$ cat config.mk
export PLATFORM = asap7
export DESIGN_NAME = alarm_ctrl
export DESIGN_NICKNAME = d
export VERILOG_FILES = /design/src/rtl/alarm_pkg.sv /design/src/rtl/alarm_timer.sv /design/src/rtl/alarm_ctrl.sv
export SDC_FILE = /design/constraint.sdc
export NUM_CORES = 1
export LEC_CHECK = 0
export BUFFER_PORTS_ARGS = -buffer_cell BUFx2_ASAP7_75t_R
export CAP_MARGIN = 20
export CORE_UTILIZATION = 37
export CORNER = WC
export CTS_BUF_LIST = BUFx16f_ASAP7_75t_R
export DETAILED_ROUTE_END_ITERATION = 8
export PLACE_DENSITY = 0.69
export SLEW_MARGIN = 20
export SYNTH_ARGS = -nofsm -noshare
export SYNTH_HDL_FRONTEND = slang
export SYNTH_HIERARCHICAL = 1
export SYNTH_MINIMUM_KEEP_SIZE = 0
export SYNTH_SLANG_ARGS = --single-unit
$ cat constraint.sdc
# times in ps, capacitances in fF
create_clock -name clk -period 1280 [get_ports clk]
set_input_delay 128 -clock clk [delete_from_list [all_inputs] [get_ports clk]]
set_output_delay 128 -clock clk [all_outputs]
set_load 0.5 [all_outputs]
$ cat src/rtl/alarm_pkg.sv
// Shared state encoding and sizing helper for the intruder-alarm controller.
package alarm_pkg;

  typedef enum logic [2:0] {
    ST_DISARMED = 3'd0,
    ST_EXIT     = 3'd1,
    ST_ARMED    = 3'd2,
    ST_ENTRY    = 3'd3,
    ST_ALARM    = 3'd4
  } state_e;

  function automatic int max3(input int a, input int b, input int c);
    int m;
    m = (a > b) ? a : b;
    return (m > c) ? m : c;
  endfunction

endpackage

$ cat src/rtl/alarm_timer.sv
// Loadable down-counter shared by the exit, entry and siren intervals.
module alarm_timer #(
  parameter int W = 4
) (
  input  logic         clk,
  input  logic         rst,
  input  logic         load,
  input  logic [W-1:0] load_val,
  input  logic         dec,
  output logic         zero
);

  logic [W-1:0] cnt_q;

  // Load beats decrement; decrement stops at zero instead of wrapping.
  always_ff @(posedge clk or posedge rst) begin
    if (rst) begin
      cnt_q <= '0;
    end else if (load) begin
      cnt_q <= load_val;
    end else if (dec && (cnt_q != '0)) begin
      cnt_q <= cnt_q - 1'b1;
    end
  end

  assign zero = (cnt_q == '0);

endmodule

$ cat src/rtl/alarm_ctrl.sv
// Intruder-alarm controller: away/stay arming, exit/entry delay, timed siren.
// state    | meaning
// DISARMED | idle, zone_latch holds last record
// EXIT     | exit delay, zones ignored
// ARMED    | watching monitored zones
// ENTRY    | delayed zone tripped, waiting for disarm
// ALARM    | siren on for ALARM_CYC cycles
module alarm_ctrl
  import alarm_pkg::*;
#(
  parameter int          N_ZONES    = 3,
  parameter int          EXIT_CYC   = 8,
  parameter int          ENTRY_CYC  = 4,
  parameter int          ALARM_CYC  = 16,
  parameter int unsigned DELAY_MASK = 1,
  parameter int unsigned PERIM_MASK = 3
) (
  input  logic               clk,
  input  logic               rst,
  input  logic [N_ZONES-1:0] x,
  input  logic               sel,
  input  logic               arm,
  input  logic               disarm,
  output logic               y,
  output logic               armed,
  output logic               pending,
  output logic [N_ZONES-1:0] zone_latch,
  output logic [2:0]         state
);

  localparam int TMAX = max3(EXIT_CYC, ENTRY_CYC, ALARM_CYC);
  localparam int TW   = (TMAX > 2) ? $clog2(TMAX) : 1;
  localparam logic [TW-1:0] EXIT_LD  = TW'(EXIT_CYC - 1);
  localparam logic [TW-1:0] ENTRY_LD = TW'(ENTRY_CYC - 1);
  localparam logic [TW-1:0] ALARM_LD = TW'(ALARM_CYC - 1);
  localparam logic [N_ZONES-1:0] DMASK = N_ZONES'(DELAY_MASK);
  localparam logic [N_ZONES-1:0] PMASK = N_ZONES'(PERIM_MASK);

  state_e             state_q, state_d;
  logic               mode_q, mode_d;
  logic [N_ZONES-1:0] zl_q, zl_d;
  logic [N_ZONES-1:0] mon, inst, dly;
  logic               tmr_load, tmr_dec, tmr_zero;
  logic [TW-1:0]      tmr_val;

  assign mon  = x & (mode_q ? PMASK : {N_ZONES{1'b1}});
  assign inst = mon & ~DMASK;
  assign dly  = mon & DMASK;

  alarm_timer #(.W(TW)) u_timer (
    .clk      (clk),
    .rst      (rst),
    .load     (tmr_load),
    .load_val (tmr_val),
    .dec      (tmr_dec),
    .zero     (tmr_zero)
  );

  always_ff @(posedge clk or posedge rst) begin
    if (rst) begin
      state_q <= ST_DISARMED;
      mode_q  <= 1'b0;
      zl_q    <= '0;
    end else begin
      state_q <= state_d;
      mode_q  <= mode_d;
      zl_q    <= zl_d;
    end
  end

  // disarm always wins; a disarm cycle does not add to the zone record
  always_comb begin
    state_d  = state_q;
    mode_d   = mode_q;
    zl_d     = zl_q;
    tmr_load = 1'b0;
    tmr_val  = '0;
    tmr_dec  = 1'b0;
    case (state_q)
      ST_DISARMED: begin
        if (arm && !disarm) begin
          state_d  = ST_EXIT;
          mode_d   = sel;
          zl_d     = '0;
          tmr_load = 1'b1;
          tmr_val  = EXIT_LD;
        end
      end
      ST_EXIT: begin
        if (disarm)        state_d = ST_DISARMED;
        else if (tmr_zero) state_d = ST_ARMED;
        else               tmr_dec = 1'b1;
      end
      ST_ARMED: begin
        if (disarm) begin
          state_d = ST_DISARMED;
        end else if (inst != '0) begin
          state_d  = ST_ALARM;
          tmr_load = 1'b1;
          tmr_val  = ALARM_LD;
          zl_d     = zl_q | mon;
        end else if (dly != '0) begin
          state_d  = ST_ENTRY;
          tmr_load = 1'b1;
          tmr_val  = ENTRY_LD;
          zl_d     = zl_q | mon;
        end
      end
      ST_ENTRY: begin
        if (disarm) begin
          state_d = ST_DISARMED;
        end else begin
          zl_d = zl_q | mon;
          if ((inst != '0) || tmr_zero) begin
            state_d  = ST_ALARM;
            tmr_load = 1'b1;
            tmr_val  = ALARM_LD;
          end else begin
            tmr_dec = 1'b1;
          end
        end
      end
      ST_ALARM: begin
        if (disarm) begin
          state_d = ST_DISARMED;
        end else begin
          zl_d = zl_q | mon;
          if (tmr_zero) state_d = ST_ARMED;
          else          tmr_dec = 1'b1;
        end
      end
      default: state_d = ST_DISARMED;
    endcase
  end

  assign y          = (state_q == ST_ALARM);
  assign armed      = (state_q == ST_ARMED) || (state_q == ST_ENTRY) || (state_q == ST_ALARM);
  assign pending    = (state_q == ST_EXIT) || (state_q == ST_ENTRY);
  assign zone_latch = zl_q;
  assign state      = state_q;

endmodule
After elaboration in Yosys (flattened, before gate mapping)
Cells that the tools add are included.
{"block": "totals", "ff_bits": 11, "in_bits": 8}
{"block": "op_classes", "addsub": 1, "n_eq_ne": 11, "n_mux": 37, "bitwise": 2, "n_reduce_logical": 18}
{"cell": "two-way mux 3 bit", "count": 15}
{"cell": "two-way mux 4 bit", "count": 6}
{"cell": "case mux 3 bit (4 select lines)", "count": 1}
{"cell": "case mux 4 bit (3 select lines)", "count": 1}
{"cell": "two-way mux 1 bit", "count": 10}
{"cell": "case mux 3 bit (3 select lines)", "count": 1}
{"cell": "equality test 3 x 2 -> 1 bit (second input constant)", "count": 2}
{"cell": "inequality test 2 bit (second input constant)", "count": 3}
{"cell": "inequality test 3 bit (second input constant)", "count": 2}
{"cell": "nonzero test 3 bit", "count": 2}
{"cell": "AND reduction 5 bit", "count": 1}
{"cell": "zero test 4 bit", "count": 1}
{"cell": "logical OR 1 bit", "count": 4}
{"cell": "inequality test 4 bit (second input constant)", "count": 1}
{"cell": "AND reduction 4 bit", "count": 1}
{"cell": "nonzero test 4 bit", "count": 1}
{"cell": "OR reduction 2 bit", "count": 2}
{"cell": "subtractor 4 x 1 -> 4 bit (second input constant)", "count": 1}
{"cell": "bitwise AND 3 bit", "count": 1}
{"cell": "equality test 3 x 1 -> 1 bit (second input constant)", "count": 1}
{"cell": "equality test 3 bit (second input constant)", "count": 1}
{"cell": "zero test 3 bit", "count": 1}
{"cell": "inequality test 3 x 1 -> 1 bit (second input constant)", "count": 1}
{"cell": "OR 3 bit", "count": 1}
{"cell": "7 further kinds", "count": 8}

Longest topological paths before layout
Gate-level depths: netlist (run 1).
{"block": "logic_depth", "depth_word": 10, "mapped_depth": 9, "mapped_depth_nobuf": 8}

Modules after synthesis
The synthesis (run 1) kept the hierarchy.
{"mod": "alarm_ctrl", "n_inst": 1, "cells_per_inst": 75, "area_each_um2": 9.754, "seq_area_each_um2": 2.654}
{"mod": "alarm_timer", "n_inst": 1, "cells_per_inst": 27, "area_each_um2": 3.791, "seq_area_each_um2": 1.516}

Worst setup path before layout (run 1)
Ideal clock, no wire load.
{"block": "synth_path", "path_kind": "in2reg", "startpoint": "input disarm", "endpoint": "register u_timer.cnt_q[0]", "setup_ps": 13.8, "arrival_time_ps": 436.5, "path_slack_ps": 829.7, "path_stages": 8, "path_buffers": 2, "cell_sequence": "BUFx3 INVx1 AND5x1 AO21x1 BUFx2 INVx1 AND3x1 AO222x2"}
{"block": "synth_via", "elab_chain_cells": 5}
{"item": "start, declared", "line": "alarm_ctrl.sv:23", "source": "input logic disarm,"}
{"item": "zero test 1 bit", "line": "alarm_ctrl.sv:81", "source": "if (arm && !disarm) begin"}
{"item": "logical AND 1 bit", "line": "alarm_ctrl.sv:81"}
{"item": "two-way mux 1 bit", "line": "alarm_ctrl.sv:81"}
{"item": "case mux 1 bit (3 select lines) (*)", "line": "alarm_ctrl.sv:79", "source": "case (state_q)"}
{"item": "via tmr_load", "line": "alarm_ctrl.sv:43", "source": "logic tmr_load, tmr_dec, tmr_zero;"}
{"item": "two-way mux 4 bit / nonzero test 2 bit (equally long branches)"}
{"item": "end signal, assigned", "line": "alarm_timer.sv:20", "source": "cnt_q <= load_val;"}
{"item": "end signal, assigned", "line": "alarm_timer.sv:22", "source": "cnt_q <= cnt_q - 1'b1;"}
{"item": "end, declared", "line": "alarm_timer.sv:13", "source": "logic [W-1:0] cnt_q;"}
Mark *: on every way through the listed nets, which the timed path passes. The rest lies on a longest branch.
A chain may end at the register's enable or synchronous reset.

Worst setup path after layout (run 1)
{"block": "layout_path", "startpoint": "register state_q[0], in the netlist state[0]", "endpoint": "output armed"}
{"block": "layout_via", "elab_chain_cells": 3}
{"item": "start, declared", "line": "alarm_ctrl.sv:39", "source": "state_e state_q, state_d;"}
{"item": "start signal, assigned", "line": "alarm_ctrl.sv:65", "source": "state_q <= state_d;"}
{"item": "equality test 3 x 2 -> 1 bit", "line": "alarm_ctrl.sv:137", "source": "assign armed = (state_q == ST_ARMED) || (state_q == ST_ENTRY) || (state_q == ST_ALARM);"}
{"item": "logical OR 1 bit", "line": "alarm_ctrl.sv:137"}
{"item": "logical OR 1 bit (*)", "line": "alarm_ctrl.sv:137"}
{"item": "end, declared", "line": "alarm_ctrl.sv:25", "source": "output logic armed,"}
Every way passes the cells marked *; elsewhere a longest branch is shown, timed or not.

==> results summary, run 1 <==
The boundary pin count is 17. The cell count after synthesis came out at 102. After synthesis, the most frequently instantiated cells are DFFASRHQNx1, INVx1, AO21x1. The clock latency on the worst-skew pair is 48 ps. The total of max-cap violations is 0.

The final setup TNS is 0 ps. The die area is 64.80 sq um. The capture instance of the worst register-to-register path is u_timer/cnt_q[2]. The worst path uses 39.57% of the clock period.

The site row count is 22. The core region is 35.60 sq um. The weighted congestion reported at the end of routability-driven placement came out at 0.4827. The effective utilization at floorplan is 38.04%. The area share of the largest cell type after synthesis is 30.79%. The average instance area after synthesis is 0.1328 sq um. The number of distinct library cells after synthesis came out at 34. The horizontal extent of the die came out at 8.050 um. The analysis attributes to cell leakage a power of 172.2 nW. The number of register bits inferred by synthesis is 11. The transition time of the tightest slew-check pin came out at 177.1 ps. After synthesis, the cell types taking the most area are DFFASRHQNx1, OA211x2, AO21x1. The first-pass GRT wire length is 416 um. Summing the areas of all fa, ha and maj instances in the mapped netlist gives 0% of the synthesized area. The routed length on M3 came out at 124 um. Before CTS, the worst setup slack after placement is 791.4 ps. The achievable clock frequency came out at 1975 MHz.

The tightest min-delay check is of the primary input to async pin type. The share of the synthesized area in compound gates (AO/OA/AOI/OAI) is 30.79%. The reg-to-reg startpoint is state[0]. The clock-pin slew reported for the worst setup and hold paths after clock tree synthesis is 12 ps. The number of warnings reported in the yosys synthesis log came out at 33. The share of cells above drive strength 1 came out at 43.44%.

The worst endpoint data arrival time came out at 378 ps. STA classifies the critical path startpoint as a flop. The number of buffers added by the clock tree synthesis step came out at 3.

The height of the die came out at 8.050 um. The pre-antenna-repair detailed-routing pass consisted of 2 iterations. The required time reported for the critical path endpoint is 1152 ps. The average via count per standard cell came out at 5.831.

VDD sags by at most 0.9691 mV. The total global-route track usage came out at 4.910%. The worst path setup slack after routing is 773.5 ps. The clock root buffer is BUFx16f. The run finished with clean final reports. The xor and xnor fraction of the mapped netlist area is 0%.

TritonCTS built the clock tree. Dividing the detail-routed wire length by the instance count gives 1.482 um. The via total after detailed routing came out at 968. The growth of design area from synthesis to finish is 21.10%. The maximum clock insertion buffer count came out at 2. In the synthesized netlist the dominant register cell turns out to be DFFASRHQNx1. For the final database, setup skew stands at 1.936 ps. The via count of the first global-routing pass is 967. The worst-path maximum fanout is 8. The level count of the clock H-tree is 1.

The number of clock sinks came out at 11. Global routing finished with a remaining overflow of 0. The final count of pins violating max slew is 0. The number of cells on the worst reg-to-reg path is 8. 0 antenna diodes ended up in the layout. The count of nets after finishing is 131.

The async set-or-reset flop fraction in the synthesized netlist came out at 100.0%. The core occupancy in the finished layout is 46.07%. The port buffer count is 16. Setup repair after global routing left no endpoint under its margin.

The end of the critical path is armed. Post-CTS timing repair inserted 0 buffers for setup. The total wire length after detailed routing came out at 246 um. The setup slack of the worst register-to-register path is 790 ps. In this run the cell area measured after placement is 15.38 sq um. The post-layout minimum cycle time is 506.5 ps. The post-cts resize count came out at 0. The count of hold-fix buffers inserted at cts is 0.

The critical path in this run is classified as flop to primary output. The synthesized netlist devotes 23.79% of its cell area to simple gates. The cell area after layout came out at 16.40 sq um. The number of antenna-violating nets in the routed design came out at 0. The power density over the cells is 4140 nW/um^2. The violation count after the first detailed-routing iteration is 37. The worst setup path is captured at a primary output.

The sequential element share of the synthesized area came out at 30.79%. In this run the cell area of the synthesized design comes to 13.55 sq um. The number of setup violations in the final report came out at 0.

The number of endpoints with negative hold slack in the final report is 0. The routed length on M4 is 15 um. Headroom to the max-slew limit came out at 44.64%.

DFFASRHQNx1 takes more of the synthesized area than any other cell. The detailed router put a total of 97 um of wire on M2. Entering global routing, the biggest net connects 15 pins. By area, the combinational part of the netlist is dominated by compound AO/OA/AOI/OAI gates.

The residual DRC count is 0. The most critical setup path has its startpoint at state[0]. The placed wire-length estimate is 204.8 um.
power by group:
part / switching, W / leakage, nW / internal [W]
Combinational: 0.0000143 / 127 / 0.0000180
Clock: 0.00000381 / 21.9 / 0.0000128
Sequential: 0.00000642 / 23.7 / 0.0000124
Total: 0.0000245 / 172 / 0.0000432
worst min-delay path by stage:
stage | start | to | slack, ps | cells past startpoint
finish | rst | u_timer/cnt_q[3] | 94 | 2
CTS | rst | u_timer/cnt_q[0] | 95 | 2
global route | rst | u_timer/cnt_q[0] | 97 | 2
global placement | zone_latch[0] | zone_latch[0] | 124 | 2
floorplan | rst | u_timer/cnt_q[0] | 113 | 1
detailed placement | zone_latch[0] | zone_latch[0] | 124 | 2
cell usage in the layout, fill, tap and decap left out, types with 2 or more instances in the layout:
| cell type | Yosys | routed |
|---|---|---|
| NAND2x1 | 3 | 3 |
| AOI211x1 | 2 | 2 |
| AO31x2 | 2 | 2 |
| BUFx2 | 5 | 16 |
| INVx2 | 2 | 3 |
| AND3x1 | 4 | 4 |
| AND2x2 | 5 | 5 |
| AND4x2 | 2 | 2 |
| INVx1 | 11 | 11 |
| OR3x1 | 5 | 5 |
| OR4x1 | 2 | 2 |
| OA211x2 | 7 | 7 |
| TIEHIx1 | 2 | 11 |
| AOI21x1 | 2 | 2 |
| OA21x2 | 3 | 3 |
| NOR2x1 | 4 | 4 |
| OR2x2 | 3 | 3 |
| BUFx16f | 0 | 3 |
| AO21x1 | 8 | 8 |
| DFFASRHQNx1 | 11 | 11 |
| INVx3 | 2 | 2 |
| OA31x2 | 3 | 3 |
layout make-up:
cell class | instances | area (sq um)
fillers | 172 | 19.20
multi-input cells | 64 | 7.392
flip-flops and latches | 11 | 4.170
well taps | 44 | 1.283
repair buffers | 16 | 1.166
clock buffers | 3 | 0.9623
inverters | 16 | 0.8894
tie cells | 11 | 0.4811
clock inverters | 1 | 0.05832
metrics by stage:
step | std cells | total power [W] | hold slack [ps]
3_3_place_gp | 162 | 0.00005071 | 123.8
6_report | 166 | 0.00006790 | 94.31
5_1_grt | 166 | 0.00007018 | 96.87
4_1_cts | 166 | 0.00006799 | 95.06
2_1_floorplan | 111 | 0.00005006 | 112.6
3_5_place_dp | 162 | 0.00005127 | 123.8
layer usage:
metal / up-vias / GRT usage (%) / part of all wire [%]
M1: 382 / - / -
M2: 537 / 10.33 / 39
M3: 41 / 10.05 / 50
M4: 8 / 1.133 / 6.1
M5: 0 / 2.445 / 3.7
M6: 0 / 0 / 0
M7: - / 0 / 0
flip-flops by register name, indices dropped and copies added (netlist names):
signal and count:
state 3, zone_latch 3, mode_q 1, u_timer/cnt_q 4
critical path, stage by stage, from the launching register on:
cell and delay, ps:
DFFASRHQNx1 155, NAND2x2 47, OR2x2 44, INVx3 18
AO21x1 34, BUFx2 30
logic make-up after synthesis:
| family | after synthesis |
|---|---|
| other cells | 2 |
| simple gates | 33 |
| compound gates | 31 |
| buf+inv | 25 |
| flops | 11 |
(Power assumes the default switching activity.)
==> run 2: changes to the inputs <==
--- a/config.mk
+++ b/config.mk
@@ -5,13 +5,14 @@
 export SDC_FILE = /design/constraint.sdc
 export NUM_CORES = 1
 export LEC_CHECK = 0
+export ABC_AREA = 1
 export BUFFER_PORTS_ARGS = -buffer_cell BUFx2_ASAP7_75t_R
 export CAP_MARGIN = 20
 export CORE_UTILIZATION = 37
 export CORNER = WC
 export CTS_BUF_LIST = BUFx16f_ASAP7_75t_R
 export DETAILED_ROUTE_END_ITERATION = 8
-export PLACE_DENSITY = 0.69
+export PLACE_DENSITY = 0.68
 export SLEW_MARGIN = 20
 export SYNTH_ARGS = -nofsm -noshare
 export SYNTH_HDL_FRONTEND = slang
==> constraint.sdc (replaced) <==
# times in ps, capacitances in fF
create_clock -name clk -period 490 [get_ports clk]
set_input_delay 49 -clock clk [delete_from_list [all_inputs] [get_ports clk]]
set_output_delay 49 -clock clk [all_outputs]
set_load 0.5 [all_outputs]
==> results summary, run 2 <==
The first-pass GRT wire length came out at 479 um. For this run, asynchronously set or reset flops after synthesis account for 100.0%. The number of antenna-violating nets in the routed design is 0.

For flop-to-flop paths, the worst setup slack is 33 ps. The congestion estimate from routability-driven global placement came to 0.5221. The capture instance of the worst register-to-register path is u_timer/cnt_q[1]. The maximum clock insertion buffer count came out at 2. The worst endpoint data arrival time came out at 472 ps.

The total wire length after detailed routing is 272 um. The placed wire-length estimate is 234.9 um. The power density over the cells is 10940 nW/um^2. The area share of the largest cell type after synthesis is 24.44%. The maximum number of pins on one net before global-route repair is 9. The register ranked first by flip-flop count is u_timer/cnt_q. The horizontal extent of the die is 8.790 um. TritonCTS built the clock tree.

The post-layout minimum cycle time is 457.0 ps. The total standard cell area after synthesis came out at 17.06 sq um. The cell count of the worst reg-to-reg path came out at 10.

The cell area after layout is 20.51 sq um. By count the netlist is led by OAI21x1, INVx1, NAND2x1. In the routed design, unresolved DRC markers number 0. The die area came out at 77.26 sq um.

After the first detailed-routing iteration, the DRC count stood at 7. The biggest area contributor in the post-synthesis netlist is DFFASRHQNx1. The post-cts resize count is 0. The number of register bits inferred by synthesis is 11.

The final-layout fill cell count came out at 238. The area of the core came out at 43.74 sq um. The total of max-cap violations is 0.

For the final routed database, the setup TNS stands at 0 ps. The level count of the clock H-tree came out at 1. From synthesis to final layout, the design area changed by 20.25%. The transition time of the tightest slew-check pin came out at 118.4 ps. The number of distinct library cells after synthesis came out at 26. The total inserted antenna cells is 0. The share of cells above drive strength 1 came out at 35.40%. The clock drives 11 sinks.

After detailed routing, the number of vias per cell comes to 5.278. The height of the die came out at 8.790 um. The number of clock buffers added by TritonCTS is 3. After clock tree synthesis, the clock-pin slew on the worst setup and hold paths is 12 ps. The final count of pins violating max slew is 0. The effective utilization at floorplan came out at 39.00%. The placed instances occupy a cell area of 19.51 sq um. The worst hold path belongs to the class primary input to async pin. The number of setup buffers added after CTS is 0.

In the final design database the tool counted 170 nets. The total congestion overflow after global routing is 0. Setup repair after global routing left no endpoint under its margin.

Derived from the worst setup path, the maximum achievable clock frequency is 2188 MHz. The most frequently used cell type in the post-synthesis netlist is OAI21x1. STA classifies the critical path startpoint as a flop. The port buffer count came out at 16.

Of all nets on the critical path, the largest fanout is 6. Leaving out fill and tap cells, the most frequent cell in the layout is BUFx2. The boundary pin count came out at 17. Summing over every cut layer, the via total after detailed routing is 1103.

The number of warnings reported in the yosys synthesis log came out at 33. The reg-to-reg startpoint is state[1]. The worst-case vdd ir drop came out at 2.860 mV. The count of hold-fix buffers inserted at cts came out at 0. The sequential element share of the synthesized area is 24.44%. Ranked by total cell area, the synthesized netlist is headed by DFFASRHQNx1, OAI21x1, NAND3x1. The final cycle utilization of the critical path is 93.26%.

The number of non-filler instances in the completed layout came out at 209. The clock skew came out at 1.580 ps. The count of TritonRoute iterations in the first routing pass came out at 2. The later pin in the worst-skew pair is clocked with a latency of 48 ps.

The run finished with clean final reports. The cell count after synthesis came out at 130. The critical path is of the flop to flop type. Leaving out fill and tap cells, the most frequent cells in the layout are BUFx2, INVx1, OAI21x1. The endpoint kind of the worst setup timing path is a flop.

Counting tap cells, the placed design contains a total of 205 instances. Headroom to the max-slew limit came out at 63.01%. A synthesized cell averages 0.1312 sq um.

The number of setup violations in the final report came out at 0. The required time reported for the critical path endpoint came out at 505 ps. The number of flip-flops under the largest register name is 4. The via count of the first global-routing pass came out at 1109. In this run the core area contains 24 standard-cell rows. The smallest hold slack came out at 16.30 ps. The number of endpoints with negative hold slack in the final report is 0. The detail-routed net length per standard cell came out at 1.301 um. Among all flip-flop cells after synthesis, the most frequent one is DFFASRHQNx1.

Clock tree synthesis selected as its root buffer the cell BUFx16f. The total power after layout is 0.0002244 W. The total global-route track usage is 4.891%.

The leakage power total is 209.6 nW.
run 2: worst max path at each step:
stage	start	end	slack, ps	cells past startpoint
after CTS	state[1]	u_timer/cnt_q[1]	31	10
after global placement	state[1]	u_timer/cnt_q[1]	37	10
final	state[1]	u_timer/cnt_q[1]	33	10
after floorplan	state[1]	u_timer/cnt_q[1]	12	11
after detailed placement	state[1]	u_timer/cnt_q[1]	30	10
after global routing	state[1]	u_timer/cnt_q[1]	19	10
run 2: cells by family (layout without fill, tap and decap cells):
| kind of cell | count (synthesis) | after routing | share of synthesized area (%) |
|---|---|---|---|
| AO/OA/AOI/OAI | 31 | 31 | 20.77 |
| buffers and inverters | 29 | 51 | 14.36 |
| AND/OR/NAND/NOR | 57 | 57 | 39.91 |
| other | 2 | 11 | 0.5128 |
| flip-flops | 11 | 11 | 24.44 |
run 2: critical path: stages (launching register included):
cell         delay, ps
DFFASRHQNx1        105
BUFx2               70
NOR3x2              39
NAND2x1             18
OA21x2              39
OAI21x1             18
BUFx2               52
NOR2x1              27
AOI21x1             20
INVx1               15
OAI21x1             17
run 2: stage by stage:
step,setup WS (ps),utilization (%)
after floorplan,11.96,-
after CTS,30.95,46.90
after detailed placement,30.48,44.60
after global placement,36.70,44.60
after global routing,18.98,46.90
final,33.01,46.90
run 2: cell type report:
class                           instances  area, sq um  share of cell area (%)
Multi-Input combinational cell         88        10.35                   50.46
Sequential cell                        11        4.170                   20.33
Timing Repair Buffer                   22        1.648                   8.031
Inverter                               25        1.458                   7.107
Tap cell                               48        1.400                   6.823
Clock buffer                            3       0.9623                   4.691
Tie cell                               11       0.4811                   2.345
Clock inverter                          1      0.04374                  0.2132
run 2: where the power goes:
| group | internal, W | switching, W | leakage [nW] | total (W) |
|---|---|---|---|---|
| clock network | 0.0000333 | 0.0000101 | 21.6 | 0.0000434 |
| registers | 0.0000327 | 0.00000851 | 24.1 | 0.0000412 |
| logic | 0.0000575 | 0.0000822 | 164 | 0.000140 |
run 2: metal layers:
metal | part of all wire (%) | global-route usage [%] | routed length, um | vias up
M1 | - | - | - | 455
M6 | 0 | 0 | 0 | 0
M3 | 55 | 11.01 | 150 | 40
M4 | 4.8 | 1.555 | 13 | 14
M7 | 0 | 0 | 0 | -
M5 | 4.4 | 1.515 | 12 | 0
M2 | 35 | 9.428 | 96 | 594
==> run 3: changes to the inputs <==
--- a/config.mk
+++ b/config.mk
@@ -12,6 +12,7 @@
 export CORNER = WC
 export CTS_BUF_LIST = BUFx16f_ASAP7_75t_R
 export DETAILED_ROUTE_END_ITERATION = 8
+export GPL_TIMING_DRIVEN = 0
 export PLACE_DENSITY = 0.68
 export SLEW_MARGIN = 20
 export SYNTH_ARGS = -nofsm -noshare
==> results summary, run 3 (synthesized netlist as in run 2, its figures left out) <==
The run finished with clean final reports. The clock share of power is 18.5%. The transition time of the tightest slew-check pin is 92.23 ps. The number of non-filler instances in the completed layout is 211.

The count of TritonRoute iterations in the first routing pass is 2. STA classifies the critical path startpoint as a flop. The level count of the clock H-tree came out at 1. The net switching power of the design came out at 0.0001018 W. The boundary pin count is 17.

The growth of design area from synthesis to finish came out at 25.04%. Using the TritonRoute via totals, the vias-per-cell ratio works out to 5.038. The leakage power total is 231.0 nW.

The worst endpoint data arrival time came out at 478 ps. The critical path is of the flop to flop type. The required time reported for the critical path endpoint came out at 505 ps.

Entering global routing, the biggest net connects 10 pins. The final cycle utilization of the critical path came out at 94.38%. The number of endpoints with negative hold slack in the final report came to 0.

The post-cts resize count came out at 0. The internal power came out at 0.0001300 W. The area of the core came out at 43.74 sq um.

The number of placed cells counting well taps is 202. The number of antenna-violating nets in the routed design is 0. The relative slew slack came out at 71.18%.

The power density over the cells came out at 10880 nW/um^2. The first-pass GRT wire length is 492 um. Setup repair after global routing left no endpoint under its margin. Across the VDD grid, the largest voltage drop is 2.548 mV. The number of buffers added by the clock tree synthesis step came out at 3. The height of the die is 8.790 um.

The via total after detailed routing is 1063. The longest individual stage delay on the worst path is 101 ps. The total congestion overflow after global routing came out at 0. The port buffer count is 15. Leaving out fill and tap cells, the most frequent cell in the layout is BUFx2. The worst-path maximum fanout came out at 6. The clock skew came out at 1.649 ps. The weighted congestion reported at the end of routability-driven placement came out at 0.4873. The die covers 77.26 sq um.

The clock-pin slew reported for the worst setup and hold paths after clock tree synthesis is 12 ps. The total wire length after detailed routing came out at 267 um. The maximum clock insertion buffer count came out at 2. The violation count after the first detailed-routing iteration is 1.

The CTS tree is built. The filler cells instantiated in the layout total 229. Among all stages on the critical path, the largest delay is contributed by DFFASRHQNx1.

The switching fraction of total power came out at 43.87%. The detail-routed net length per standard cell came out at 1.265 um. The via count of the first global-routing pass is 1145. The net count of the finished layout is 172. The number of flip-flops under the largest register name is 4. The horizontal extent of the die came out at 8.790 um. The combinational share of power is 64.4%. The total inserted antenna cells is 0. The endpoint kind of the worst setup timing path is a flop. The cell sitting at the root of the clock tree is a BUFx16f. The class of the tightest hold or removal check is primary input to async pin.

The register with the most flip-flops in the final layout is u_timer/cnt_q. CTS saw 11 sinks. The site row count is 24. The worst path setup slack after routing came out at 27.55 ps. The total global-route track usage came out at 5.049%. The number of setup violations in the final report is 0. The signal on the critical path passes through BUFx12f -> NAND3x2 -> INVx1 -> NAND2x1 -> OA21x2 -> OAI21x1 -> BUFx3 -> OA21x2 -> OAI21x1. The post-place setup slack is -23.57 ps. Leaving out fill and tap cells, the most frequent cells in the layout are BUFx2, INVx1, OAI21x1.

The sequential group share of total power is 17.0%. In the routed design, unresolved DRC markers number 0. The placed wire-length estimate is 230.7 um.

The achievable clock frequency is 2162 MHz. The final count of pins violating max slew came to 0. The total of max-cap violations is 0.

The post-layout minimum cycle time came out at 462.4 ps. The effective utilization at floorplan came out at 39.00%. The clock latency on the worst-skew pair is 49 ps.

The share of cells above drive strength 1 came out at 36.20%.
-- run 3: changes by cell type in the layout (fill, tap and decap cells not counted) --
cell,previous run,this run
BUFx12f,0,3
BUFx5,1,0
BUFx2,21,19
BUFx3,0,1
BUFx10,0,1
-- run 3: routing by layer --
| metal | track usage (%) | up-vias | wire [um] |
|---|---|---|---|
| M5 | 2.469 | 0 | 17 |
| M1 | - | 459 | - |
| M7 | 0 | - | 0 |
| M4 | 1.823 | 19 | 12 |
| M2 | 9.741 | 553 | 97 |
| M6 | 0 | 0 | 0 |
| M3 | 10.51 | 32 | 139 |
-- run 3: worst paths after layout --
path,from,end,slack (ps),cells after the start
max,state[1],u_timer/cnt_q[0],28,9
max reg2reg,state[1],u_timer/cnt_q[0],28,9
max in group asynchronous,rst,state[1],442,2
min,rst,u_timer/cnt_q[3],16,2
min in group clk,sel,mode_q,37,2
min reg2reg,zone_latch[0],zone_latch[0],101,3
-- run 3: worst max-delay path: cells and delay by family (launching register included) --
| family | cells | cell delay (ps) |
|---|---|---|
| buf+inv | 3 | 118 |
| compound gates | 4 | 128 |
| flops | 1 | 101 |
| simple gates | 2 | 80 |
-- run 3: layout make-up --
class	instances	area, sq um	area share [%]
inverters	25	1.458	6.835
well taps	48	1.400	6.562
repair buffers	20	1.473	6.904
clock buffers	3	0.9623	4.511
multi-input cells	88	10.35	48.53
clock inverters	1	0.04374	0.2051
flip-flops and latches	11	4.170	19.55
plain buffers	4	0.9914	4.648
tie cells	11	0.4811	2.256
-- run 3: repair_timing --
action	4_1_cts	5_1_grt
hold endpoints to repair	0	0
setup buffers	5	0
hold buffers	0	0
setup endpoints to repair	2	0
-- run 3: metrics by stage --
step	util [%]	instance area [sq um]	hold WS, ps	TNS, ps	power (W)
6_report	48.77	21.33	15.88	0	0.0002320
3_5_place_dp	45.60	19.95	67.65	-36.89	0.0001869
2_1_floorplan	-	17.45	33.59	0	0.0001683
5_1_grt	48.77	21.33	17.44	0	0.0002430
4_1_cts	48.77	21.33	16.80	0	0.0002342
3_3_place_gp	45.60	19.95	66.92	-33.31	0.0001848
-- run 3: power by group through the flow --
stage	Sequential, W	Clock, W	Combinational, W
3_5_place_dp	0.0000398	0	0.000147
4_1_cts	0.0000397	0.0000433	0.000151
3_3_place_gp	0.0000397	0	0.000145
6_report	0.0000395	0.0000430	0.000150
2_1_floorplan	0.0000392	0	0.000129
5_1_grt	0.0000401	0.0000446	0.000158
